File: config.mk
export PLATFORM = asap7
export DESIGN_NAME = counter_sequencer_flat
export DESIGN_NICKNAME = d
export VERILOG_FILES = /design/src/rtl/counter_sequencer_if.sv /design/src/rtl/counter_sequencer.sv /design/src/flat_wrapper.sv
export SDC_FILE = /design/constraint.sdc
export NUM_CORES = 1
export LEC_CHECK = 0
export BUFFER_PORTS_ARGS = -buffer_cell BUFx2_ASAP7_75t_R
export CORE_ASPECT_RATIO = 0.8
export CORE_MARGIN = 1
export CORE_UTILIZATION = 62
export CORNER = BC
export DETAILED_ROUTE_END_ITERATION = 8
export GPL_TIMING_DRIVEN = 0
export PLACE_DENSITY = 0.89
export SETUP_SLACK_MARGIN = 15.0
export SYNTH_ARGS = -nofsm -noshare
export SYNTH_HDL_FRONTEND = slang
export SYNTH_SLANG_ARGS = --single-unit
File: constraint.sdc
# times in ps, capacitances in fF
create_clock -name clk -period 620 [get_ports clk]
set_input_delay 93 -clock clk [delete_from_list [all_inputs] [get_ports clk]]
set_output_delay 93 -clock clk [all_outputs]
set_load 2 [all_outputs]
File: src/rtl/counter_sequencer_if.sv
// counter_sequencer_if
// Command handshake bundle for counter_sequencer.
//   cmd_valid  requester -> sequencer  command present
//   cmd_ready  sequencer -> requester  sequencer can take a command
//   cmd_dir    requester -> sequencer  0 = count up, 1 = count down
//   cmd_limit  requester -> sequencer  terminal/reload value of each pass
//   cmd_reps   requester -> sequencer  number of passes (0 means 16)
// master: the requester side. slave: the sequencer side.
interface counter_sequencer_if #(
  parameter int WIDTH = 4
);
  logic             cmd_valid;
  logic             cmd_ready;
  logic             cmd_dir;
  logic [WIDTH-1:0] cmd_limit;
  logic [3:0]       cmd_reps;

  modport master (
    output cmd_valid,
    output cmd_dir,
    output cmd_limit,
    output cmd_reps,
    input  cmd_ready
  );

  modport slave (
    input  cmd_valid,
    input  cmd_dir,
    input  cmd_limit,
    input  cmd_reps,
    output cmd_ready
  );
endinterface

File: src/rtl/counter_sequencer.sv
// counter_sequencer
// Runs a WIDTH-bit counter through a programmed number of up or down passes
// in response to one command at a time.
// Ports:
//   clk    rising-edge clock
//   rst_n  asynchronous active-low reset
//   cmd    command handshake (slave side of counter_sequencer_if)
//   hold   freeze the counter while high (RUN only)
//   abort  end the current run early (LOAD/RUN only)
//   out    counter value (registered)
//   busy   run in progress
//   wrap   pass-end pulse, high in the cycle out shows the terminal value
//   done   one-cycle run-complete pulse (registered)
module counter_sequencer #(
  parameter int WIDTH = 4
) (
  input  logic                 clk,
  input  logic                 rst_n,
  counter_sequencer_if.slave   cmd,
  input  logic                 hold,
  input  logic                 abort,
  output logic [WIDTH-1:0]     out,
  output logic                 busy,
  output logic                 wrap,
  output logic                 done
);

  typedef enum logic [1:0] {
    ST_IDLE = 2'd0,
    ST_LOAD = 2'd1,
    ST_RUN  = 2'd2,
    ST_DONE = 2'd3
  } state_t;

  localparam logic [WIDTH-1:0] CNT_ZERO = {WIDTH{1'b0}};
  localparam logic [WIDTH-1:0] CNT_ONE  = {{(WIDTH-1){1'b0}}, 1'b1};

  state_t           state_r, state_next_s;
  logic [WIDTH-1:0] out_r, out_next_s;
  logic [3:0]       pass_cnt_r, pass_next_s;
  logic             dir_r, dir_next_s;
  logic [WIDTH-1:0] limit_r, limit_next_s;
  logic [3:0]       reps_r, reps_next_s;
  logic             done_r;
  logic             wrap_s;
  logic [WIDTH-1:0] start_s;
  logic [WIDTH-1:0] term_s;

  // Each pass starts at the opposite end from where it terminates.
  assign start_s = dir_r ? limit_r : CNT_ZERO;
  assign term_s  = dir_r ? CNT_ZERO : limit_r;

  // Next-state, next-counter and wrap decode.
  always_comb begin
    state_next_s = state_r;
    out_next_s   = out_r;
    pass_next_s  = pass_cnt_r;
    dir_next_s   = dir_r;
    limit_next_s = limit_r;
    reps_next_s  = reps_r;
    wrap_s       = 1'b0;
    case (state_r)
      ST_IDLE: begin
        if (cmd.cmd_valid) begin
          dir_next_s   = cmd.cmd_dir;
          limit_next_s = cmd.cmd_limit;
          reps_next_s  = cmd.cmd_reps;
          state_next_s = ST_LOAD;
        end else begin
          state_next_s = ST_IDLE;
        end
      end
      ST_LOAD: begin
        if (abort) begin
          state_next_s = ST_DONE;
        end else begin
          out_next_s   = start_s;
          pass_next_s  = 4'd0;
          state_next_s = ST_RUN;
        end
      end
      ST_RUN: begin
        if (abort) begin
          state_next_s = ST_DONE;
        end else if (hold) begin
          state_next_s = ST_RUN;
        end else if (out_r != term_s) begin
          out_next_s = dir_r ? (out_r - CNT_ONE) : (out_r + CNT_ONE);
        end else begin
          wrap_s = 1'b1;
          // 4-bit compare: reps=0 makes the last pass index 15, i.e. 16 passes.
          if (pass_cnt_r == (reps_r - 4'd1)) begin
            state_next_s = ST_DONE;
          end else begin
            out_next_s  = start_s;
            pass_next_s = pass_cnt_r + 4'd1;
          end
        end
      end
      ST_DONE: begin
        state_next_s = ST_IDLE;
      end
      default: begin
        state_next_s = ST_IDLE;
      end
    endcase
  end

  // State, counter and command registers.
  always_ff @(posedge clk or negedge rst_n) begin
    if (!rst_n) begin
      state_r    <= ST_IDLE;
      out_r      <= CNT_ZERO;
      pass_cnt_r <= 4'd0;
      dir_r      <= 1'b0;
      limit_r    <= CNT_ZERO;
      reps_r     <= 4'd0;
      done_r     <= 1'b0;
    end else begin
      state_r    <= state_next_s;
      out_r      <= out_next_s;
      pass_cnt_r <= pass_next_s;
      dir_r      <= dir_next_s;
      limit_r    <= limit_next_s;
      reps_r     <= reps_next_s;
      done_r     <= (state_next_s == ST_DONE);
    end
  end

  assign cmd.cmd_ready = (state_r == ST_IDLE);
  assign busy          = (state_r != ST_IDLE);
  assign out           = out_r;
  assign wrap          = wrap_s;
  assign done          = done_r;

endmodule

File: src/flat_wrapper.sv
// flat-port wrapper written by rule: the top's interface ports become plain ports
module counter_sequencer_flat 
#(
  parameter int WIDTH = 4
)
  (clk, rst_n, hold, abort, out, busy, wrap, done, cmd_cmd_valid, cmd_cmd_dir, cmd_cmd_limit, cmd_cmd_reps, cmd_cmd_ready);
  counter_sequencer_if #(.WIDTH(WIDTH)) cmd_i ();
  input  logic clk;
  input  logic rst_n;
  input  logic hold;
  input  logic abort;
  output logic [WIDTH-1:0] out;
  output logic busy;
  output logic wrap;
  output logic done;
  input wire logic [$bits(cmd_i.cmd_valid)-1:0] cmd_cmd_valid;
  input wire logic [$bits(cmd_i.cmd_dir)-1:0] cmd_cmd_dir;
  input wire logic [$bits(cmd_i.cmd_limit)-1:0] cmd_cmd_limit;
  input wire logic [$bits(cmd_i.cmd_reps)-1:0] cmd_cmd_reps;
  output wire logic [$bits(cmd_i.cmd_ready)-1:0] cmd_cmd_ready;
  assign cmd_i.cmd_valid = cmd_cmd_valid;
  assign cmd_i.cmd_dir = cmd_cmd_dir;
  assign cmd_i.cmd_limit = cmd_cmd_limit;
  assign cmd_i.cmd_reps = cmd_cmd_reps;
  assign cmd_cmd_ready = cmd_i.cmd_ready;
  counter_sequencer #(.WIDTH(WIDTH)) u_core (.clk(clk), .rst_n(rst_n), .cmd(cmd_i), .hold(hold), .abort(abort), .out(out), .busy(busy), .wrap(wrap), .done(done));
endmodule
==> impl_metrics.toml, run 1 <==
[global_routing]
grt-ovfl-total = 0
grt_pass1_vias = 1466
grt_max_degree = 21
grtUsageTotal_pct = 8.53
grt_first_pass_wirelength_microns = 646

[worst_setup_path]
cp_max_fo = 9
cp.buffers_inverters = 2
rrSetupSlack_ps = 383
start_kind = "flip-flop"
worstRegToRegCells = 6
cp.required_ps = 527
end_kind = "output port"
path_depth = 6
cp_data_arrival_time_ps = 211
crit_type = "flip-flop to output port"
slowest_delay_ps = 53
crit_family = "simple AND/OR/NAND/NOR gates"
cp_cell_sequence = "BUFx6f > NOR2x2 > AO221x1 > OR4x2 > NOR3x1 > BUFx2"
cp_slowest_cell = "DFFASRHQNx1"

[route]
finalWirelength_microns = 390
first_iter_violations = 33
wl_per_cell_microns = 1.73
vias = 1554
dr.pass1.iters = 3
avgViaCountPerCell = 6.91
drc_errors = 0
ant_nets = 0

[synthesis]
synth_top_area_share_pct = 37.0
syn_area_sq_um = 20.5
synth_cell_type_count = 39
synth-main-ff-cell = "DFFASRHQNx1"
yosys.area.top_type = "DFFASRHQNx1"
avgSynthCellArea_sq_um = 0.141
ys_top_cells_by_count = "20 x DFFASRHQNx1, 15 x INVx1, 14 x AO21x1, 12 x NOR2x1, 8 x AND3x1"
synthMostInstantiatedCell = "DFFASRHQNx1"
async_flop_share_pct = 100
synth-seq-cells = 20
ys_warn_count = 1
syn_inst = 145
synth_area_leaders = "DFFASRHQNx1 37%, AO21x1 6.0%, NOR2x1 5.1%"
ys_seq_area_share_pct = 37.0

[clock_network]
clock_sinks = 20
cts_resized = 0
root_buffer = "BUFx2"
insertion_delay_ps = 35
htreeDepth = 1
cts_hold_buffers = 0
tritoncts.num_buffers = 3
cts_max_path_buffers = 2
cts_tree = "built"
cts.reportedPaths.clkPinSlew_ps = 27
cts_setup_buffers = 0

[floorplan]
die_h_microns = 7.14
start_util_pct = 66.1
top_level_ports = 22
fp.dieW_microns = 8.42
placementRows = 18
dieArea_sq_um = 60.1
coreArea_sq_um = 31.0

[layout]
area_growth_syn_to_layout_pct = 18.1
post-route-util_pct = 78.1
fin_nets = 205
num-fill-cells = 171
multiInputGateArea_sq_um = 11.5
n_antenna_cell = 0
drive_gt1_share_pct = 34.9
ff_latch_area_sq_um = 7.58

[sta]
setup_tns_ps = 0
rsz0062_at_grt = "no"
period_minus_slack_ps = 304
hold_viol_final = 0
slew_violations = 0
slew_headroom_pct = 79.6
max_freq_mhz = 3290
min_period_over_period_pct = 49.0
finClkSkew_ps = 3.02
finalSetupViolCount = 0
tightest_slew_ps = 65.3
fin_ws_ps = 316

[min_path]
hold_class = "flip-flop to flip-flop"
min_path_cells = 2

[placed_design]
dp_slack_ps = 355
portBuffers = 21
dp_hpwl_microns = 310
gp_congestion = 0.520

[outcome]
status = "completed"

[power_and_ir_drop]
total_power_mw = 0.391
peakVddDrop_mv = 3.71
leakage_nw = 11.7
p_per_area_nw_per_um2 = 16200

[run]
max_cap_viol_count = 0
-- logic make-up (layout without fill, tap and decap cells) --
group                    count (synthesis)  after routing  share of synthesized area, %
adder cells (fa/ha/maj)                  1              1                         0.997
AO/OA/AOI/OAI                           40             40                          24.4
XOR/XNOR                                 8              8                          6.41
other                                    1             20                         0.214
buffers and inverters                   23             48                          6.62
AND/OR/NAND/NOR                         52             52                          24.3
flip-flops                              20             20                          37.0
-- registers in the layout, summed over array words and instances, names as in the netlist --
register and cells:
u_core.out 4, u_core.state_r 2, u_core.done 1, u_core.limit_r 4, u_core.dir_r 1, u_core.reps_r 4, u_core.pass_cnt_r 4
-- cell type report --
| class | instances | area share, % |
|---|---|---|
| clock buffer | 3 | 0.905 |
| tie | 20 | 3.62 |
| timing repair buffer | 21 | 6.33 |
| multi-input combinational | 101 | 47.5 |
| inverter | 19 | 3.80 |
| clock inverter | 1 | 0.302 |
| tap | 36 | 4.34 |
| sequential | 20 | 31.4 |
| buffer | 4 | 1.81 |
-- worst register-to-register path: stages (launching register included) --
cell         delay [ps]
DFFASRHQNx1          62
AND3x1               26
XNOR2x2              25
OA211x2              31
AOI21x1              30
OA211x2              30
AO221x2              21
-- final timing paths --
path                                  startpoint                to
worst min register to register  u_core.reps_r[3]  u_core.reps_r[3]
max in group asynchronous                  rst_n     u_core.out[2]
worst max register to register  u_core.reps_r[0]     u_core.out[3]
min in group asynchronous                  rst_n       u_core.done
worst min-delay path            u_core.reps_r[3]  u_core.reps_r[3]
worst max-delay path                u_core.dir_r              wrap
-- cell usage in the layout (no fill, tap or decap), types with 2 or more instances in the layout --
master       synthesis  final
AND3x1               8      8
BUFx6f               2      2
NAND2x1              4      4
NOR2x1              12     12
TIEHIx1              1     20
XOR2x2               3      3
OA21x2               6      6
BUFx2                2     26
AOI21x1              2      2
AND2x2               5      5
OA31x2               3      3
AO21x1              14     14
INVx1               15     15
OR2x2                3      3
AO221x2              2      2
AND5x1               2      2
XNOR2x2              3      3
OR3x1                6      6
INVx2                3      3
DFFASRHQNx1         20     20
AND4x1               4      4
AOI22x1              3      3
AOI221x1             2      2
NOR3x1               2      2
OR4x1                3      3
OA211x2              2      2
-- stage by stage --
step,cell area [sq um],hold WS (ps),instances
final,24.2,57.0,225
after global placement,23.9,55.0,221
after detailed placement,23.9,55.9,221
after floorplan,21.3,52.9,164
after CTS,24.2,56.6,225
after global routing,24.2,58.7,225
-- routing by layer --
metal	routed length, microns	vias up	track usage, %	share of wire [%]
M3	202	120	18.2	52
M7	0	-	0	0
M1	-	573	-	-
M2	134	847	18.5	34
M6	0	0	0	0
M5	11	0	2.08	2.8
M4	41	14	2.83	11
-- power breakdown --
part           switching, mW  internal (mW)
sequential            0.0360         0.0799
clock                 0.0159        0.00753
combinational          0.125          0.126
(Power assumes the default switching activity.)
==> run 2: changes to the inputs <==
--- a/config.mk
+++ b/config.mk
@@ -8,11 +8,11 @@
 export BUFFER_PORTS_ARGS = -buffer_cell BUFx2_ASAP7_75t_R
 export CORE_ASPECT_RATIO = 0.8
 export CORE_MARGIN = 1
-export CORE_UTILIZATION = 62
+export CORE_UTILIZATION = 57
 export CORNER = BC
 export DETAILED_ROUTE_END_ITERATION = 8
 export GPL_TIMING_DRIVEN = 0
-export PLACE_DENSITY = 0.89
+export PLACE_DENSITY = 0.84
 export SETUP_SLACK_MARGIN = 15.0
 export SYNTH_ARGS = -nofsm -noshare
 export SYNTH_HDL_FRONTEND = slang
==> constraint.sdc (replaced) <==
# times in ps, capacitances in fF
create_clock -name clk -period 280 [get_ports clk]
set_input_delay 42 -clock clk [delete_from_list [all_inputs] [get_ports clk]]
set_output_delay 42 -clock clk [all_outputs]
set_load 2 [all_outputs]
==> run 2 against run 1 <==
  * Final area up 0.66%
  * Hold slack worse by 45 ps
  * Non-clock buffer count unchanged
  * Die area up 6.5%
  * Combinational power up 120%
  * First-iteration DRC count up 42%
  * Total power up 120%
  * Setup slack worse by 290 ps
  * Sequential cell count unchanged
  * Highest routed layer unchanged
==> impl_metrics.toml, run 2 (same netlist as run 1, synthesis figures left out) <==
[route]
finalWirelength_microns = 379
vias = 1493
wl_per_cell_microns = 1.67
ant_nets = 0
wl_m2_microns = 132
wl_m4_microns = 46
wl_m3_microns = 191
avgViaCountPerCell = 6.58
dr.pass1.iters = 4
first_iter_violations = 47
drc_errors = 0

[outcome]
status = "completed"

[sta]
hold_viol_final = 0
fin_ws_ps = 29.0
rsz0062_at_grt = "no"
finalSetupViolCount = 0
min_period_over_period_pct = 89.6
finClkSkew_ps = 3.13
hold_ws_ps = 11.7
slew_headroom_pct = 79.8
tightest_slew_ps = 64.5
slew_violations = 0
setup_tns_ps = 0
max_freq_mhz = 3980
period_minus_slack_ps = 251

[clock_network]
insertion_delay_ps = 34
tritoncts.num_buffers = 3
root_buffer = "BUFx2"
htreeDepth = 1
cts_hold_buffers = 0
cts_tree = "built"
cts_setup_buffers = 0
cts_resized = 0
cts_max_path_buffers = 2
clock_sinks = 20
cts.reportedPaths.clkPinSlew_ps = 26

[worst_setup_path]
cp-startpoint = "u_core.dir_r"
worstRegToRegCells = 7
crit_type = "flip-flop to output port"
end_kind = "output port"
cp.required_ps = 238
reg2reg_to = "u_core.pass_cnt_r[3]"
cp_max_fo = 9
cp_data_arrival_time_ps = 209
start_kind = "flip-flop"
rrSetupSlack_ps = 46
r2r-start = "u_core.dir_r"

[power_and_ir_drop]
leakage_nw = 11.8
peakVddDrop_mv = 7.85
switching_share_pct = 44.4
power_switching_mw = 0.388
pwr-share-seq_pct = 29.3
clkPwrFrac_pct = 7.3
pwr-share-comb_pct = 63.4
p_per_area_nw_per_um2 = 35900
p_int_mw = 0.487

[layout]
num-fill-cells = 180
ff_latch_area_sq_um = 7.58
multiInputGateArea_sq_um = 11.5
n_antenna_cell = 0
fin_nets = 205
stdcell_count = 227
layout_commonest_cell = "BUFx2"
final_cell_mix = "26 x BUFx2, 20 x DFFASRHQNx1, 20 x TIEHIx1"
drive_gt1_share_pct = 34.9
area_growth_syn_to_layout_pct = 18.9

[placed_design]
dp_hpwl_microns = 302
dp_slack_ps = 49.2
place_inst = 223
gp_congestion = 0.539
portBuffers = 21

[floorplan]
start_util_pct = 60.1
top_level_ports = 22
coreArea_sq_um = 34.1
placementRows = 19
dieArea_sq_um = 64.0
fp.dieW_microns = 8.70
die_h_microns = 7.36

[global_routing]
grtUsageTotal_pct = 7.73
grt_first_pass_wirelength_microns = 629
grt_max_degree = 21
grt_pass1_vias = 1416
grt-ovfl-total = 0

[run]
max_cap_viol_count = 0

[min_path]
hold_class = "input port to asynchronous set/reset pin"
run 2: power by group through the flow:
stage	Clock, mW	Combinational [mW]	Sequential (mW)
final	0.0636	0.555	0.256
after global routing	0.0679	0.574	0.260
after CTS	0.0645	0.553	0.256
after detailed placement	0	0.552	0.259
after global placement	0	0.541	0.257
after floorplan	0	0.486	0.248
run 2: stage by stage:
step | area, sq um | util [%] | power [mW]
after detailed placement | 23.9 | 70.3 | 0.811
final | 24.3 | 71.4 | 0.875
after CTS | 24.3 | 71.4 | 0.873
after global placement | 23.9 | 70.3 | 0.797
after floorplan | 21.3 | - | 0.734
after global routing | 24.3 | 71.4 | 0.902
run 2: final cells by class:
type,instances,share of cell area [%]
repair buffers,21,6.29
clock buffers,4,1.62
inverters,19,3.77
tie cells,20,3.59
well taps,38,4.55
flip-flops and latches,20,31.2
multi-input cells,101,47.2
plain buffers,4,1.80
run 2: how the worst max path moves through the flow:
stage	endpoint	slack, ps	depth (start not counted)
global placement	u_core.out[3]	53	6
CTS	wrap	31	6
floorplan	u_core.out[3]	61	6
global route	wrap	24	6
detailed placement	u_core.out[2]	49	6
finish	wrap	29	6
run 2: critical path: stages (launching register included):
cell and delay, ps:
DFFASRHQNx1 53, BUFx6f 21, NOR2x2 9, AO221x1 22
OR4x2 38, NOR3x1 12, BUFx2 17
run 2: layer usage:
layer / share of wire [%] / GRT usage [%]
M2: 35 / 16.6
M7: 0 / 0
M5: 2.6 / 1.94
M6: 0 / 0
M4: 12 / 2.88
M3: 50 / 16.2
==> run 3: changes to the inputs <==
--- a/config.mk
+++ b/config.mk
@@ -5,13 +5,12 @@
 export SDC_FILE = /design/constraint.sdc
 export NUM_CORES = 1
 export LEC_CHECK = 0
-export BUFFER_PORTS_ARGS = -buffer_cell BUFx2_ASAP7_75t_R
+export BUFFER_PORTS_ARGS = -buffer_cell BUFx4_ASAP7_75t_R
 export CORE_ASPECT_RATIO = 0.8
 export CORE_MARGIN = 1
 export CORE_UTILIZATION = 57
 export CORNER = BC
 export DETAILED_ROUTE_END_ITERATION = 8
-export GPL_TIMING_DRIVEN = 0
 export PLACE_DENSITY = 0.84
 export SETUP_SLACK_MARGIN = 15.0
 export SYNTH_ARGS = -nofsm -noshare
==> run 3 against run 2 <==
  * Core utilization is 1.6 points higher
  * Hold slack worse by 5.4 ps
  * Clock-buffer cell count decreased by 1
  * Combinational power up 4.9%
  * Via count is 0.40% higher
  * Largest power group unchanged
  * Final area up 2.2%
  * Sequential power decreased by 2%
==> impl_metrics.toml, run 3 (same netlist as run 1, synthesis figures left out) <==
[global_routing]
grtUsageTotal_pct = 7.84
m3_usage_pct = 16.6
grt_use_m2_pct = 17.0
grt_pass1_vias = 1362
grt_first_pass_wirelength_microns = 636
grtUsagem4_pct = 2.56
grt-ovfl-total = 0
grt_max_degree = 21
top_usage_layer = "M2"

[route]
drc_errors = 0
first_iter_violations = 26
ant_nets = 0
vias = 1499
avgViaCountPerCell = 6.60
wl_per_cell_microns = 1.67
dr.pass1.iters = 4
finalWirelength_microns = 380
wl_m4_microns = 39
wl_m2_microns = 141
wl_m3_microns = 189

[layout]
num-fill-cells = 181
area_growth_syn_to_layout_pct = 21.5
stdcell_count = 227
fin_nets = 205
drive_gt1_share_pct = 34.9
n_antenna_cell = 0
layout_commonest_cell = "BUFx4"
final_cell_mix = "21 x BUFx4, 20 x DFFASRHQNx1, 20 x TIEHIx1"

[power_and_ir_drop]
p_per_area_nw_per_um2 = 35600
leakage_nw = 12.4
peakVddDrop_mv = 7.37

[worst_setup_path]
start_kind = "flip-flop"
cp.buffers_inverters = 2
worstRegToRegCells = 6
cp_data_arrival_time_ps = 213
cp_max_fo = 5
cp_cell_sequence = "INVx2 > AO221x1 > OR4x2 > NOR3x1 > BUFx4"
end_kind = "output port"
r2r-start = "u_core.reps_r[0]"
rrSetupSlack_ps = 44
cp.required_ps = 238
reg2reg_to = "u_core.out[2]"
cp_slowest_cell = "DFFASRHQNx1"
crit_type = "flip-flop to output port"
crit_family = "flip-flops"
slowest_delay_ps = 64

[clock_network]
cts_setup_buffers = 0
cts_hold_buffers = 0
clock_sinks = 20
cts_resized = 0
htreeDepth = 1
cts_max_path_buffers = 2
tritoncts.num_buffers = 3
cts.reportedPaths.clkPinSlew_ps = 27
insertion_delay_ps = 36
root_buffer = "BUFx2"
cts_tree = "built"

[sta]
finalSetupViolCount = 0
hold_ws_ps = 6.30
slew_headroom_pct = 63.5
fin_ws_ps = 25.4
setup_tns_ps = 0
period_minus_slack_ps = 255
slew_violations = 0
tightest_slew_ps = 117
hold_viol_final = 0
finClkSkew_ps = 3.36
min_period_over_period_pct = 90.9
max_freq_mhz = 3930
rsz0062_at_grt = "no"

[placed_design]
portBuffers = 21
place_inst = 220
dp_slack_ps = 45.6
dp_hpwl_microns = 297
gp_congestion = 0.534

[min_path]
hold_class = "input port to asynchronous set/reset pin"

[outcome]
status = "completed"

[floorplan]
top_level_ports = 22
coreArea_sq_um = 34.1
die_h_microns = 7.36
start_util_pct = 60.1
fp.dieW_microns = 8.70
dieArea_sq_um = 64.0
placementRows = 19

[run]
max_cap_viol_count = 0
==> run 3: cell types whose count changed in the layout (fill, tap and decap cells not counted), sizes merged <==
| cell | change |
|---|---|
| BUF | -1 |
| INV | +1 |
==> run 3: final cells by class <==
cell class	count	area (sq um)	area share, %
multi-input cells	101	11.5	46.2
flip-flops and latches	20	7.58	30.5
repair buffers	25	2.61	10.5
well taps	38	1.11	4.45
inverters	19	0.919	3.69
tie cells	20	0.875	3.52
clock buffers	3	0.219	0.879
clock inverters	1	0.0729	0.293
==> run 3: layer usage <==
metal  up-vias  share of wire, %
M1         574                 -
M2         809                37
M3         102                50
M4          14                10
M5           0               2.4
M6           0                 0
M7           -                 0
==> run 3: worst max-delay path by stage <==
stage | start | end | slack, ps | cells after the start
after floorplan | u_core.reps_r[0] | u_core.out[3] | 61 | 6
after global placement | u_core.dir_r | u_core.out[2] | 49 | 6
after detailed placement | u_core.dir_r | u_core.out[2] | 46 | 6
after CTS | u_core.dir_r | wrap | 16 | 5
after global routing | u_core.out[1] | wrap | 18 | 5
final | u_core.out[1] | wrap | 25 | 5
==> run 3: power by group <==
part | internal [mW] | switching (mW) | total [mW]
Clock | 0.0167 | 0.0358 | 0.0525
Sequential | 0.177 | 0.0755 | 0.252
Combinational | 0.299 | 0.282 | 0.582
==> run 3: metrics by stage <==
stage,power [mW],utilization (%),area [sq um]
3_5_place_dp,0.813,71.0,24.2
4_1_cts,0.865,71.9,24.5
6_report,0.887,73.0,24.9
5_1_grt,0.914,73.0,24.9
2_1_floorplan,0.734,-,21.3
3_3_place_gp,0.805,71.0,24.2
==> run 3: worst register-to-register path: stages (launching register included) <==
cell,delay [ps]
DFFASRHQNx1,60
AND3x1,26
XNOR2x2,25
OA211x2,31
AOI21x1,31
OA211x2,30
AO221x2,21
